**src/rtl/rr_grant_pkg.sv**
```systemverilog
// Shared types and reset constants for the round-robin grant controller.
package rr_grant_pkg;

    // Controller state: no owner, or an owner currently holds the resource.
    typedef enum logic {
        IDLE  = 1'b0,
        GRANT = 1'b1
    } rr_state_t;

    // Reset value of the rotating priority pointer.
    localparam int unsigned PTR_RST  = 0;

    // Reset value of the grant watchdog hold counter.
    localparam int unsigned HOLD_RST = 0;

endpackage

```
**src/rtl/prio_enc.sv**
```systemverilog
// Combinational fixed-priority encoder: lowest set bit wins.
// Produces the one-hot winner, its binary index and a valid flag.
module prio_enc #(
    parameter int N   = 8,
    parameter int IDW = $clog2(N)
) (
    input  logic [N-1:0]   vec,
    output logic [N-1:0]   onehot,
    output logic [IDW-1:0] idx,
    output logic           valid
);

    // Scan from bit 0 upward and latch onto the first set bit.
    always_comb begin
        onehot = '0;
        idx    = '0;
        valid  = 1'b0;
        for (int i = 0; i < N; i++) begin
            if (vec[i] && !valid) begin
                onehot[i] = 1'b1;
                idx       = IDW'(i);
                valid     = 1'b1;
            end
        end
    end

endmodule

```
**src/rtl/rr_grant_ctrl.sv**
```systemverilog
// Round-robin arbiter with locked grants.
// A rotating pointer selects the highest-priority requester; the winner
// keeps the grant until it signals done or drops its request.
// Optional grant watchdog: define RR_GRANT_TIMEOUT_EN to force-release an
// owner that holds for MAX_HOLD cycles; otherwise timeout is constant 0.
//
// Handshake: req is level-sensitive and must stay high while a requester
// wants or owns the resource; the owner ends its tenure by pulsing done
// (sampled only while a grant is active) or by dropping its req bit.
module rr_grant_ctrl
    import rr_grant_pkg::*;
#(
    parameter int N        = 8,
    parameter int MAX_HOLD = 16,
    parameter int IDW      = $clog2(N)
) (
    input  logic           clk,
    input  logic           rst,
    input  logic [N-1:0]   req,
    input  logic           done,
    output logic [N-1:0]   gnt,
    output logic [IDW-1:0] gnt_id,
    output logic           gnt_valid,
    output logic           timeout,
    output logic           dbg_state,
    output logic [IDW-1:0] dbg_ptr
);

    // Parameter sanity, caught at elaboration.
    if (N < 2 || N > 32) begin : g_bad_n
        $error("rr_grant_ctrl: N must be within 2..32");
    end
    if (MAX_HOLD < 2) begin : g_bad_hold
        $error("rr_grant_ctrl: MAX_HOLD must be at least 2");
    end

    rr_state_t      state_q, state_d;
    logic [IDW-1:0] ptr_q, ptr_d;
    logic [N-1:0]   gnt_q, gnt_d;
    logic [IDW-1:0] gnt_id_q, gnt_id_d;

    logic           own_req;
    logic [IDW-1:0] next_ptr;
    logic [IDW-1:0] arb_ptr;
    logic [N-1:0]   arb_vec;
    logic [N-1:0]   arb_mask;
    logic [N-1:0]   masked_vec;
    logic           expire;
    logic           rel_now;

    logic [N-1:0]   m_onehot, u_onehot, win_onehot;
    logic [IDW-1:0] m_idx, u_idx, win_idx;
    logic           m_valid, u_valid, win_valid;

    // Arbitration inputs: on a release the pointer has already moved past
    // the owner and the owner's own request is excluded.
    always_comb begin
        own_req  = req[gnt_id_q];
        next_ptr = (gnt_id_q == IDW'(N - 1)) ? '0 : gnt_id_q + 1'b1;
        if (state_q == GRANT) begin
            arb_ptr = next_ptr;
            arb_vec = req & ~gnt_q;
        end else begin
            arb_ptr = ptr_q;
            arb_vec = req;
        end
        for (int i = 0; i < N; i++) begin
            arb_mask[i] = (i >= int'(arb_ptr));
        end
        masked_vec = arb_vec & arb_mask;
    end

    prio_enc #(.N(N), .IDW(IDW)) u_enc_masked (
        .vec    (masked_vec),
        .onehot (m_onehot),
        .idx    (m_idx),
        .valid  (m_valid)
    );

    prio_enc #(.N(N), .IDW(IDW)) u_enc_unmasked (
        .vec    (arb_vec),
        .onehot (u_onehot),
        .idx    (u_idx),
        .valid  (u_valid)
    );

    // Upper (masked) half has priority; wrap to the full vector if empty.
    assign win_onehot = m_valid ? m_onehot : u_onehot;
    assign win_idx    = m_valid ? m_idx    : u_idx;
    assign win_valid  = m_valid | u_valid;

`ifdef RR_GRANT_TIMEOUT_EN
    localparam int HW = (MAX_HOLD > 2) ? $clog2(MAX_HOLD) : 1;

    logic [HW-1:0] hold_q, hold_d;
    logic          timeout_q, timeout_d;

    assign expire = (state_q == GRANT) && (hold_q == HW'(MAX_HOLD - 1));
`else
    assign expire = 1'b0;
`endif

    assign rel_now = (state_q == GRANT) && (done || !own_req || expire);

    // Next-state, pointer and grant computation.
    always_comb begin
        state_d  = state_q;
        ptr_d    = ptr_q;
        gnt_d    = gnt_q;
        gnt_id_d = gnt_id_q;
        case (state_q)
            IDLE: begin
                if (win_valid) begin
                    state_d  = GRANT;
                    gnt_d    = win_onehot;
                    gnt_id_d = win_idx;
                end else begin
                    gnt_d    = '0;
                    gnt_id_d = '0;
                end
            end
            GRANT: begin
                if (rel_now) begin
                    ptr_d = next_ptr;
                    if (win_valid) begin
                        gnt_d    = win_onehot;
                        gnt_id_d = win_idx;
                    end else begin
                        state_d  = IDLE;
                        gnt_d    = '0;
                        gnt_id_d = '0;
                    end
                end
            end
            default: begin
                state_d  = IDLE;
                gnt_d    = '0;
                gnt_id_d = '0;
            end
        endcase
    end

    // FSM and registered grant outputs.
    always_ff @(posedge clk) begin
        if (rst) begin
            state_q  <= IDLE;
            ptr_q    <= IDW'(PTR_RST);
            gnt_q    <= '0;
            gnt_id_q <= '0;
        end else begin
            state_q  <= state_d;
            ptr_q    <= ptr_d;
            gnt_q    <= gnt_d;
            gnt_id_q <= gnt_id_d;
        end
    end

`ifdef RR_GRANT_TIMEOUT_EN
    // Watchdog: count held cycles, restart on any new grant.
    always_comb begin
        hold_d    = hold_q;
        timeout_d = 1'b0;
        if (state_q == IDLE) begin
            hold_d = HW'(HOLD_RST);
        end else if (rel_now) begin
            hold_d    = HW'(HOLD_RST);
            timeout_d = expire && !done && own_req;
        end else begin
            hold_d = hold_q + 1'b1;
        end
    end

    // Hold counter and registered timeout pulse.
    always_ff @(posedge clk) begin
        if (rst) begin
            hold_q    <= HW'(HOLD_RST);
            timeout_q <= 1'b0;
        end else begin
            hold_q    <= hold_d;
            timeout_q <= timeout_d;
        end
    end

    assign timeout = timeout_q;
`else
    assign timeout = 1'b0;
`endif

    assign gnt       = gnt_q;
    assign gnt_id    = gnt_id_q;
    assign gnt_valid = (state_q == GRANT);
    assign dbg_state = state_q;
    assign dbg_ptr   = ptr_q;

endmodule

```
**config.mk**
```make
export PLATFORM = asap7
export DESIGN_NAME = rr_grant_ctrl
export DESIGN_NICKNAME = d
export VERILOG_FILES = /design/src/rtl/rr_grant_pkg.sv /design/src/rtl/prio_enc.sv /design/src/rtl/rr_grant_ctrl.sv
export SDC_FILE = /design/constraint.sdc
export NUM_CORES = 1
export LEC_CHECK = 0
export BUFFER_PORTS_ARGS = -buffer_cell BUFx3_ASAP7_75t_R
export CAP_MARGIN = 20
export CORE_ASPECT_RATIO = 1.2
export CORE_MARGIN = 1
export CORE_UTILIZATION = 40
export CORNER = WC
export CTS_CLUSTER_DIAMETER = 30
export DETAILED_ROUTE_END_ITERATION = 8
export HOLD_SLACK_MARGIN = 12.0
export PLACE_DENSITY_LB_ADDON = 0.1
export REMOVE_ABC_BUFFERS = 1
export SKIP_CTS_REPAIR_TIMING = 1
export SKIP_LAST_GASP = 1
export SLEW_MARGIN = 20
export SYNTH_ARGS = -nofsm -noshare
export SYNTH_HDL_FRONTEND = slang
export SYNTH_HIERARCHICAL = 1
export SYNTH_MINIMUM_KEEP_SIZE = 0
export SYNTH_SLANG_ARGS = --single-unit
```
**constraint.sdc**
```tcl
# times in ps, capacitances in fF
create_clock -name clk -period 730 [get_ports clk]
set_clock_uncertainty 5 [all_clocks]
set_input_delay 36.5 -clock clk [delete_from_list [all_inputs] [get_ports clk]]
set_output_delay 36.5 -clock clk [all_outputs]
set_load 10 [all_outputs]
```
==> impl_metrics.ini, run 1 <==
[global_route]
grt_remaining_overflow = 0
grt_pass1_wl_um = 763
grt_pass1_vias = 1726
grt_max_degree = 18
grt_usage_pct = 6.67

[place]
postPlaceCellArea_um2 = 24.1
place_congestion = 0.537
port-buffer-count = 26
placedCellCount = 270
dpl.hpwl_um = 393

[finish]
final_cell_area_um2 = 24.5
fin_util_pct = 44.5
instances_no_fill = 276
fin_nets = 228
syn2layout_area_growth_pct = 8.94
antenna_cells = 0
drive_above_1_share_pct = 46.3
fillers = 326

[clock_network]
path_clk_slew_ps = 45
clockRootBuffer = BUFx2
cts_tree = built
cts_buffers = 3
clk_latency_ps = 65
cts.sinks = 15
htreeDepth = 1
clockBufferDepth = 2

[drt]
wl_m3_um = 253
vias_per_cell = 6.77
post-route-drc-count = 0
antenna_left = 0
wl_m4_um = 29
drt-initial-drc-count = 36
vias = 1868
drt_wl_total_um = 494
wl_m2_um = 186
wl_per_cell_um = 1.79
dr.pass1.iters = 2

[critical_path]
end_kind = flip-flop
slowest_delay_ps = 125
crit_top_cell = OA211x2
path_cells = NOR2x1, XNOR2x2, AOI21x1, OA211x2, OR2x2, OR3x1, OR5x1, INVx1, AND2x2, AO22x1, OA211x2
critPathLaunchType = flip-flop
arrival_ps = 703
critPathTopFamily = simple AND/OR/NAND/NOR gates
worst-path-max-fanout = 11
cp_num_buf_inv = 1
crit_type = reg -> reg
cpMaxStageDelayCell = DFFHQNx1
crit_required_ps = 769

[status]
status = completed

[power_and_ir_drop]
power_density_nw_per_um2 = 4680
worst_ir_drop_vdd_mv = 0.892
power_leakage_nw = 290
finalPower_uw = 115

[timing]
fmax_mhz = 1510
slew_headroom_pct = 57.7
layout_min_cycle_time_ps = 664
setup_viol = 0
hold_viol_final = 0
layout_worst_path_cycle_share_pct = 90.9
finalSetupTns_ps = 0
worstMarginPinSlew_ps = 135
rsz0062_at_grt = false
maxSlewViolCount = 0

[yosys]
yosysSeqAreaShare_pct = 19.4
ys.flop_type = DFFHQNx1
syn_area_um2 = 22.5
ys_ff_latch = 15
synthArstFlopShare_pct = 0
syn_area_per_cell_um2 = 0.109
synth_cell_types = 31
synth-warning-count = 34
synthCells = 207

[floorplan]
rows = 30
die_w_um = 8.85
initial_core_util_pct = 40.8
die_y_um = 10.2
pin_count = 28
core_area_um2 = 55.1
fp.dieArea_um2 = 90.4

[hold_path]
min_path_type = in -> reg

[run]
drv_cap = 0
==> cells by family after synthesis <==
| logic type | synth area share [%] |
|---|---|
| simple gates | 29.5 |
| buf+inv | 19.0 |
| compound gates | 30.4 |
| flops | 19.4 |
| xor+xnor | 1.42 |
| other cells | 0.194 |
==> synthesized netlist by cell type (5+ instances only) <==
cell type	instances	area share [%]
DFFHQNx1	15	19
BUFx2	16	5.2
AO22x1	11	6.4
AND2x2	20	7.8
BUFx6f	7	4.5
OR2x2	5	1.9
OA211x2	19	9.8
AO21x1	6	2.3
INVx1	31	6.0
AND3x1	11	4.3
OA21x2	14	6.3
OR4x1	16	7.3
==> worst paths after layout <==
path / end / slack (ps) / start / cells after the start
worst max register to register: gnt[5] / 66 / gnt_id[0] / 11
worst min register to register: dbg_ptr[1] / 86 / dbg_ptr[1] / 1
worst min-delay path: dbg_ptr[1] / 24 / rst / 4
worst max-delay path: gnt[5] / 66 / gnt_id[0] / 11
==> metrics by stage <==
step	worst slack [ps]	hold WS (ps)
floorplan	-178	24.5
global placement	82.6	55.4
detailed placement	73.6	55.3
CTS	69.3	-21.7
global route	47.8	26.1
finish	66.1	24.3
==> per-layer routing <==
metal	GRT usage (%)	share of wire (%)	vias up
M7	0	0	-
M6	0	0	0
M5	2.64	4.9	0
M4	0.689	5.9	22
M3	15.2	51	104
M2	13.5	38	1008
M1	-	-	734
==> worst reg2reg max path: cells and delay by family, from the launching register on <==
family                    cells  stage delay [ps]
xor gates and xnor gates      1               54
and+or+nand+nor               5              250
DFF                           1              125
AOI/OAI and AO/OA             4              193
buffers and inverters         1               16
==> power by group <==
group | switching [mW] | total [mW] | leakage (nW) | internal [mW]
Sequential | 0.00403 | 0.0301 | 41.3 | 0.0260
Combinational | 0.0428 | 0.0741 | 244 | 0.0310
Clock | 0.00629 | 0.0106 | 3.77 | 0.00433
==> layout make-up <==
cell class                      count  area [um2]  area share, %
Multi-Input combinational cell    130        13.8           56.3
Sequential cell                    15        4.37           17.8
Timing Repair Buffer               32        2.71           11.1
Tap cell                           60        1.75           7.13
Inverter                           34        1.55           6.30
Clock buffer                        4       0.292           1.19
Tie cell                            1      0.0437          0.178
==> flip-flops by register name (all words and copies together) (netlist names) <==
name and flops:
gnt 8, dbg_ptr 3, gnt_id 3, dbg_state 1
==> cell usage in the layout, fill, tap and decap left out <==
| master | instances |
|---|---|
| AND2x2 | 20 |
| AND3x1 | 11 |
| AND4x1 | 2 |
| AND5x1 | 2 |
| AO211x2 | 1 |
| AO21x1 | 6 |
| AO221x1 | 2 |
| AO22x1 | 11 |
| AOI211x1 | 2 |
| AOI21x1 | 1 |
| BUFx2 | 10 |
| BUFx3 | 26 |
| DFFHQNx1 | 15 |
| INVx1 | 31 |
| INVx2 | 2 |
| INVx3 | 1 |
| NAND2x1 | 3 |
| NOR2x1 | 4 |
| NOR3x1 | 2 |
| OA211x2 | 19 |
| OA21x2 | 14 |
| OAI21x1 | 2 |
| OR2x2 | 5 |
| OR3x1 | 3 |
| OR4x1 | 16 |
| OR5x1 | 2 |
| TIELOx1 | 1 |
| XNOR2x2 | 2 |
(Power assumes the default switching activity.)
==> run 2: changes to the inputs <==
==> constraint.sdc (replaced) <==
# times in ps, capacitances in fF
create_clock -name clk -period 730 [get_ports clk]
set_clock_uncertainty 5 [all_clocks]
set_input_delay 109.5 -clock clk [delete_from_list [all_inputs] [get_ports clk]]
set_output_delay 109.5 -clock clk [all_outputs]
set_load 10 [all_outputs]
==> run 2 against run 1 <==
Design area decreased by 0.59%. First-iteration DRC count grew 22%. Wire length decreased by 0.61%. Maximum frequency is 0.28% higher. Cell count is 0.72% lower. Power fell by 0.15%. Clock-buffer cell count did not move. Worst setup slack better by 1.9 ps. Critical endpoint unchanged. Largest power group unchanged.
==> impl_metrics.ini, run 2 (synthesized netlist as in run 1, its figures left out) <==
[status]
status = completed

[finish]
drive_above_1_share_pct = 45.8
fin_util_pct = 44.2
fillers = 328
multi_input_area_um2 = 13.8
final-seq-area_um2 = 4.37
syn2layout_area_growth_pct = 8.29
antenna_cells = 0
largest_register_ffs = 8
most-common-layout-cells = INVx1, BUFx3, AND2x2
final_cell_area_um2 = 24.4
mostFrequentLayoutCell = INVx1
fin_nets = 226

[timing]
setup_viol = 0
maxSlewViolCount = 0
fin_ws_ps = 68.0
layout_min_cycle_time_ps = 662
slew_headroom_pct = 57.0
hold_viol_final = 0
finalSetupTns_ps = 0
fmax_mhz = 1510
rsz0062_at_grt = false
worstMarginPinSlew_ps = 137
layout_worst_path_cycle_share_pct = 90.7

[drt]
dr.pass1.iters = 2
post-route-drc-count = 0
wl_per_cell_um = 1.79
antenna_left = 0
drt_wl_total_um = 491
vias_per_cell = 6.73
drt-initial-drc-count = 44
vias = 1844

[floorplan]
pin_count = 28
core_area_um2 = 55.1
initial_core_util_pct = 40.8
rows = 30
fp.dieArea_um2 = 90.4
die_w_um = 8.85
die_y_um = 10.2

[global_route]
grt_pass1_vias = 1726
grt_pass1_wl_um = 763
grt_usage_pct = 6.67
grt_max_degree = 18
grt_remaining_overflow = 0

[critical_path]
worst-path-max-fanout = 11
arrival_ps = 701
slowest_delay_ps = 125
crit_type = reg -> reg
path_cells = NOR2x1, XNOR2x2, AOI21x1, OA211x2, OR2x2, OR3x1, OR5x1, INVx1, AND2x2, AO22x1, OA211x2
cp.depth = 11
crit_required_ps = 769
crit_start = gnt_id[0]
rrSetupSlack_ps = 68
reg2reg_from = gnt_id[0]
critPathLaunchType = flip-flop
crit_top_cell = OA211x2
critPathTopFamily = simple AND/OR/NAND/NOR gates
end_kind = flip-flop
cp_num_buf_inv = 1
ff2ff_path_depth = 11
cpMaxStageDelayCell = DFFHQNx1

[run]
drv_cap = 0

[clock_network]
clockBufferDepth = 2
path_clk_slew_ps = 44
clockRootBuffer = BUFx2
cts_tree = built
cts_buffers = 3
clk_latency_ps = 64
cts.sinks = 15
htreeDepth = 1

[place]
place_congestion = 0.537
dpl.hpwl_um = 393
dpl_worst_slack_ps = 73.6
postPlaceCellArea_um2 = 24.1
port-buffer-count = 26

[hold_path]
worstHoldStart = rst
min_path_type = in -> reg
hold_depth = 2

[power_and_ir_drop]
power_leakage_nw = 288
seq_power_share_pct = 26.2
combPwrFrac_pct = 64.5
sw_frac_of_total_pct = 46.3
power_frac_clock_pct = 9.3
power_density_nw_per_um2 = 4700
worst_ir_drop_vdd_mv = 0.889
intPower_uw = 61.3
power.net_switching_uw = 53.1
[run 2: cell count changes in the layout (fill, tap and decap cells not counted), sizes merged]
cell	change
BUF	-2
[run 2: stage by stage]
stage | total power, mW | hold slack (ps) | instances
after detailed placement | 0.105 | 86.5 | 270
after global placement | 0.104 | 85.6 | 270
after CTS | 0.115 | 51.3 | 274
after floorplan | 0.0907 | 80.9 | 180
final | 0.115 | 50.3 | 274
after global routing | 0.118 | 49.1 | 274
[run 2: power groups by stage]
| stage | clock (mW) | sequential, mW | combinational (mW) |
|---|---|---|---|
| 2_1_floorplan | 0 | 0.0312 | 0.0595 |
| 3_3_place_gp | 0 | 0.0309 | 0.0734 |
| 3_5_place_dp | 0 | 0.0310 | 0.0738 |
| 4_1_cts | 0.0107 | 0.0301 | 0.0739 |
| 5_1_grt | 0.0114 | 0.0305 | 0.0766 |
| 6_report | 0.0106 | 0.0301 | 0.0739 |
[run 2: path summary, 6_finish.rpt]
kind	endpoint
max	gnt[5]
min	dbg_ptr[1]
max reg2reg	gnt[5]
min reg2reg	dbg_ptr[1]
[run 2: layout make-up]
type / count / area share (%)
timing repair buffer: 30 / 10.5
clock buffer: 4 / 1.20
multi-input combinational: 130 / 56.6
tap: 60 / 7.18
tie: 1 / 0.179
inverter: 34 / 6.34
sequential: 15 / 17.9
[run 2: per-layer routing]
metal | GRT usage [%] | up-vias | wire, um
M2 | 13.5 | 992 | 188
M7 | 0 | - | 0
M3 | 15.2 | 100 | 252
M1 | - | 730 | -
M5 | 2.64 | 0 | 24
M6 | 0 | 0 | 0
M4 | 0.689 | 22 | 25
==> run 3: changes to the inputs <==
--- a/config.mk
+++ b/config.mk
@@ -7,9 +7,11 @@
 export LEC_CHECK = 0
 export BUFFER_PORTS_ARGS = -buffer_cell BUFx3_ASAP7_75t_R
 export CAP_MARGIN = 20
+export CELL_PAD_IN_SITES_DETAIL_PLACEMENT = 1
+export CELL_PAD_IN_SITES_GLOBAL_PLACEMENT = 2
 export CORE_ASPECT_RATIO = 1.2
 export CORE_MARGIN = 1
-export CORE_UTILIZATION = 40
+export CORE_UTILIZATION = 35
 export CORNER = WC
 export CTS_CLUSTER_DIAMETER = 30
 export DETAILED_ROUTE_END_ITERATION = 8
==> run 3 against run 2 <==
Critical endpoint unchanged. Via count shrank 0.22%. Critical path type unchanged. Global-route usage is essentially flat. Sequential share of layout area shrank 0.085 points. Register-to-register slack gained 6 ps.
==> impl_metrics.ini, run 3 (synthesized netlist as in run 1, its figures left out) <==
[power_and_ir_drop]
power_density_nw_per_um2 = 4680
finalPower_uw = 115
power.net_switching_uw = 53.1
sw_frac_of_total_pct = 46.3
worst_ir_drop_vdd_mv = 0.735
combPwrFrac_pct = 64.6
seq_power_share_pct = 26.3
power_leakage_nw = 288
intPower_uw = 61.3
power_frac_clock_pct = 9.1

[timing]
rsz0062_at_grt = false
hold_viol_final = 0
fin_ws_ps = 74.1
layout_min_cycle_time_ps = 656
slew_headroom_pct = 55.4
maxSlewViolCount = 0
setup_viol = 0
layout_worst_path_cycle_share_pct = 89.8
fmax_mhz = 1520
worstMarginPinSlew_ps = 143
finalHoldWorstSlack_ps = 50.8

[clock_network]
cts_tree = built
clockBufferDepth = 2
htreeDepth = 1
clockRootBuffer = BUFx2
clk_latency_ps = 64
cts_buffers = 3
path_clk_slew_ps = 44
cts.sinks = 15

[global_route]
grt_usage_pct = 6.67
grt_pass1_vias = 1863
grt_max_degree = 18
grt_pass1_wl_um = 855
grt_remaining_overflow = 0

[finish]
syn2layout_area_growth_pct = 8.81
drive_above_1_share_pct = 45.8
largest_register_ffs = 8
final_cell_area_um2 = 24.5
antenna_cells = 0
fin_util_pct = 38.9
fin_nets = 226
mostFrequentLayoutCell = INVx1
most-common-layout-cells = INVx1, BUFx3, AND2x2

[critical_path]
worst-path-max-fanout = 11
ff2ff_path_depth = 11
timing.rr.end = gnt[5]
crit_required_ps = 768
critPathLaunchType = flip-flop
end_kind = flip-flop
reg2reg_from = gnt_id[0]
rrSetupSlack_ps = 74
crit_type = reg -> reg
arrival_ps = 694

[hold_path]
min_path_type = in -> reg
min_to = dbg_ptr[0]
hold_depth = 2
worstHoldStart = rst

[place]
dpl.hpwl_um = 433
postPlaceCellArea_um2 = 24.2
port-buffer-count = 26
dpl_worst_slack_ps = 78.3
place_congestion = 0.549

[floorplan]
initial_core_util_pct = 35.7
fp.dieArea_um2 = 101
pin_count = 28
rows = 32
die_y_um = 10.8
core_area_um2 = 63.0
die_w_um = 9.32

[status]
status = completed

[drt]
post-route-drc-count = 0
drt-initial-drc-count = 12
wl_per_cell_um = 1.93
drt_wl_total_um = 537
wl_m3_um = 279
wl_m4_um = 17
vias_per_cell = 6.62
vias = 1840
antenna_left = 0
wl_m2_um = 211
dr.pass1.iters = 2

[run]
drv_cap = 0
## run 3: worst max path at each step
stage / startpoint / endpoint / slack, ps
final: gnt_id[0] / gnt[5] / 74
after global routing: dbg_state / gnt[0] / 48
after CTS: dbg_state / gnt[0] / 75
after detailed placement: gnt_id[0] / gnt[0] / 78
after global placement: gnt_id[0] / gnt[0] / 85
after floorplan: dbg_state / gnt[0] / -178
## run 3: metal layers
metal  global-route usage (%)  part of all wire, %  up-vias
M7                          0                    0        -
M6                          0                    0        0
M5                       3.03                  5.4        0
M4                      0.648                  3.2       22
M3                       15.0                   52       63
M2                       13.5                   39     1025
M1                          -                    -      730
## run 3: area by class of cell
cell class / count / area [um2]
sequential: 15 / 4.37
multi-input combinational: 130 / 13.8
inverter: 34 / 1.55
clock buffer: 4 / 0.292
timing repair buffer: 30 / 2.57
tie: 1 / 0.0437
fill: 441 / 38.5
tap: 64 / 1.87
## run 3: power by group through the flow
stage / Clock, mW / Sequential (mW) / Combinational [mW]
finish: 0.0105 / 0.0301 / 0.0740
CTS: 0.0106 / 0.0302 / 0.0744
global placement: 0 / 0.0309 / 0.0741
floorplan: 0 / 0.0312 / 0.0595
global route: 0.0111 / 0.0305 / 0.0774
detailed placement: 0 / 0.0310 / 0.0742
## run 3: critical path, cell delays in order, from the launching register on
cell      delay (ps)
DFFHQNx1         122
NOR2x1            37
XNOR2x2           54
AOI21x1           29
OA211x2           81
OR2x2             42
OR3x1             45
OR5x1             77
INVx1             17
AND2x2            46
AO22x1            40
OA211x2           38
## run 3: metrics by stage
step / cells / setup TNS (ps)
6_report: 278 / 0
5_1_grt: 278 / 0
4_1_cts: 278 / 0
3_5_place_dp: 274 / 0
3_3_place_gp: 274 / 0
2_1_floorplan: 180 / -2063
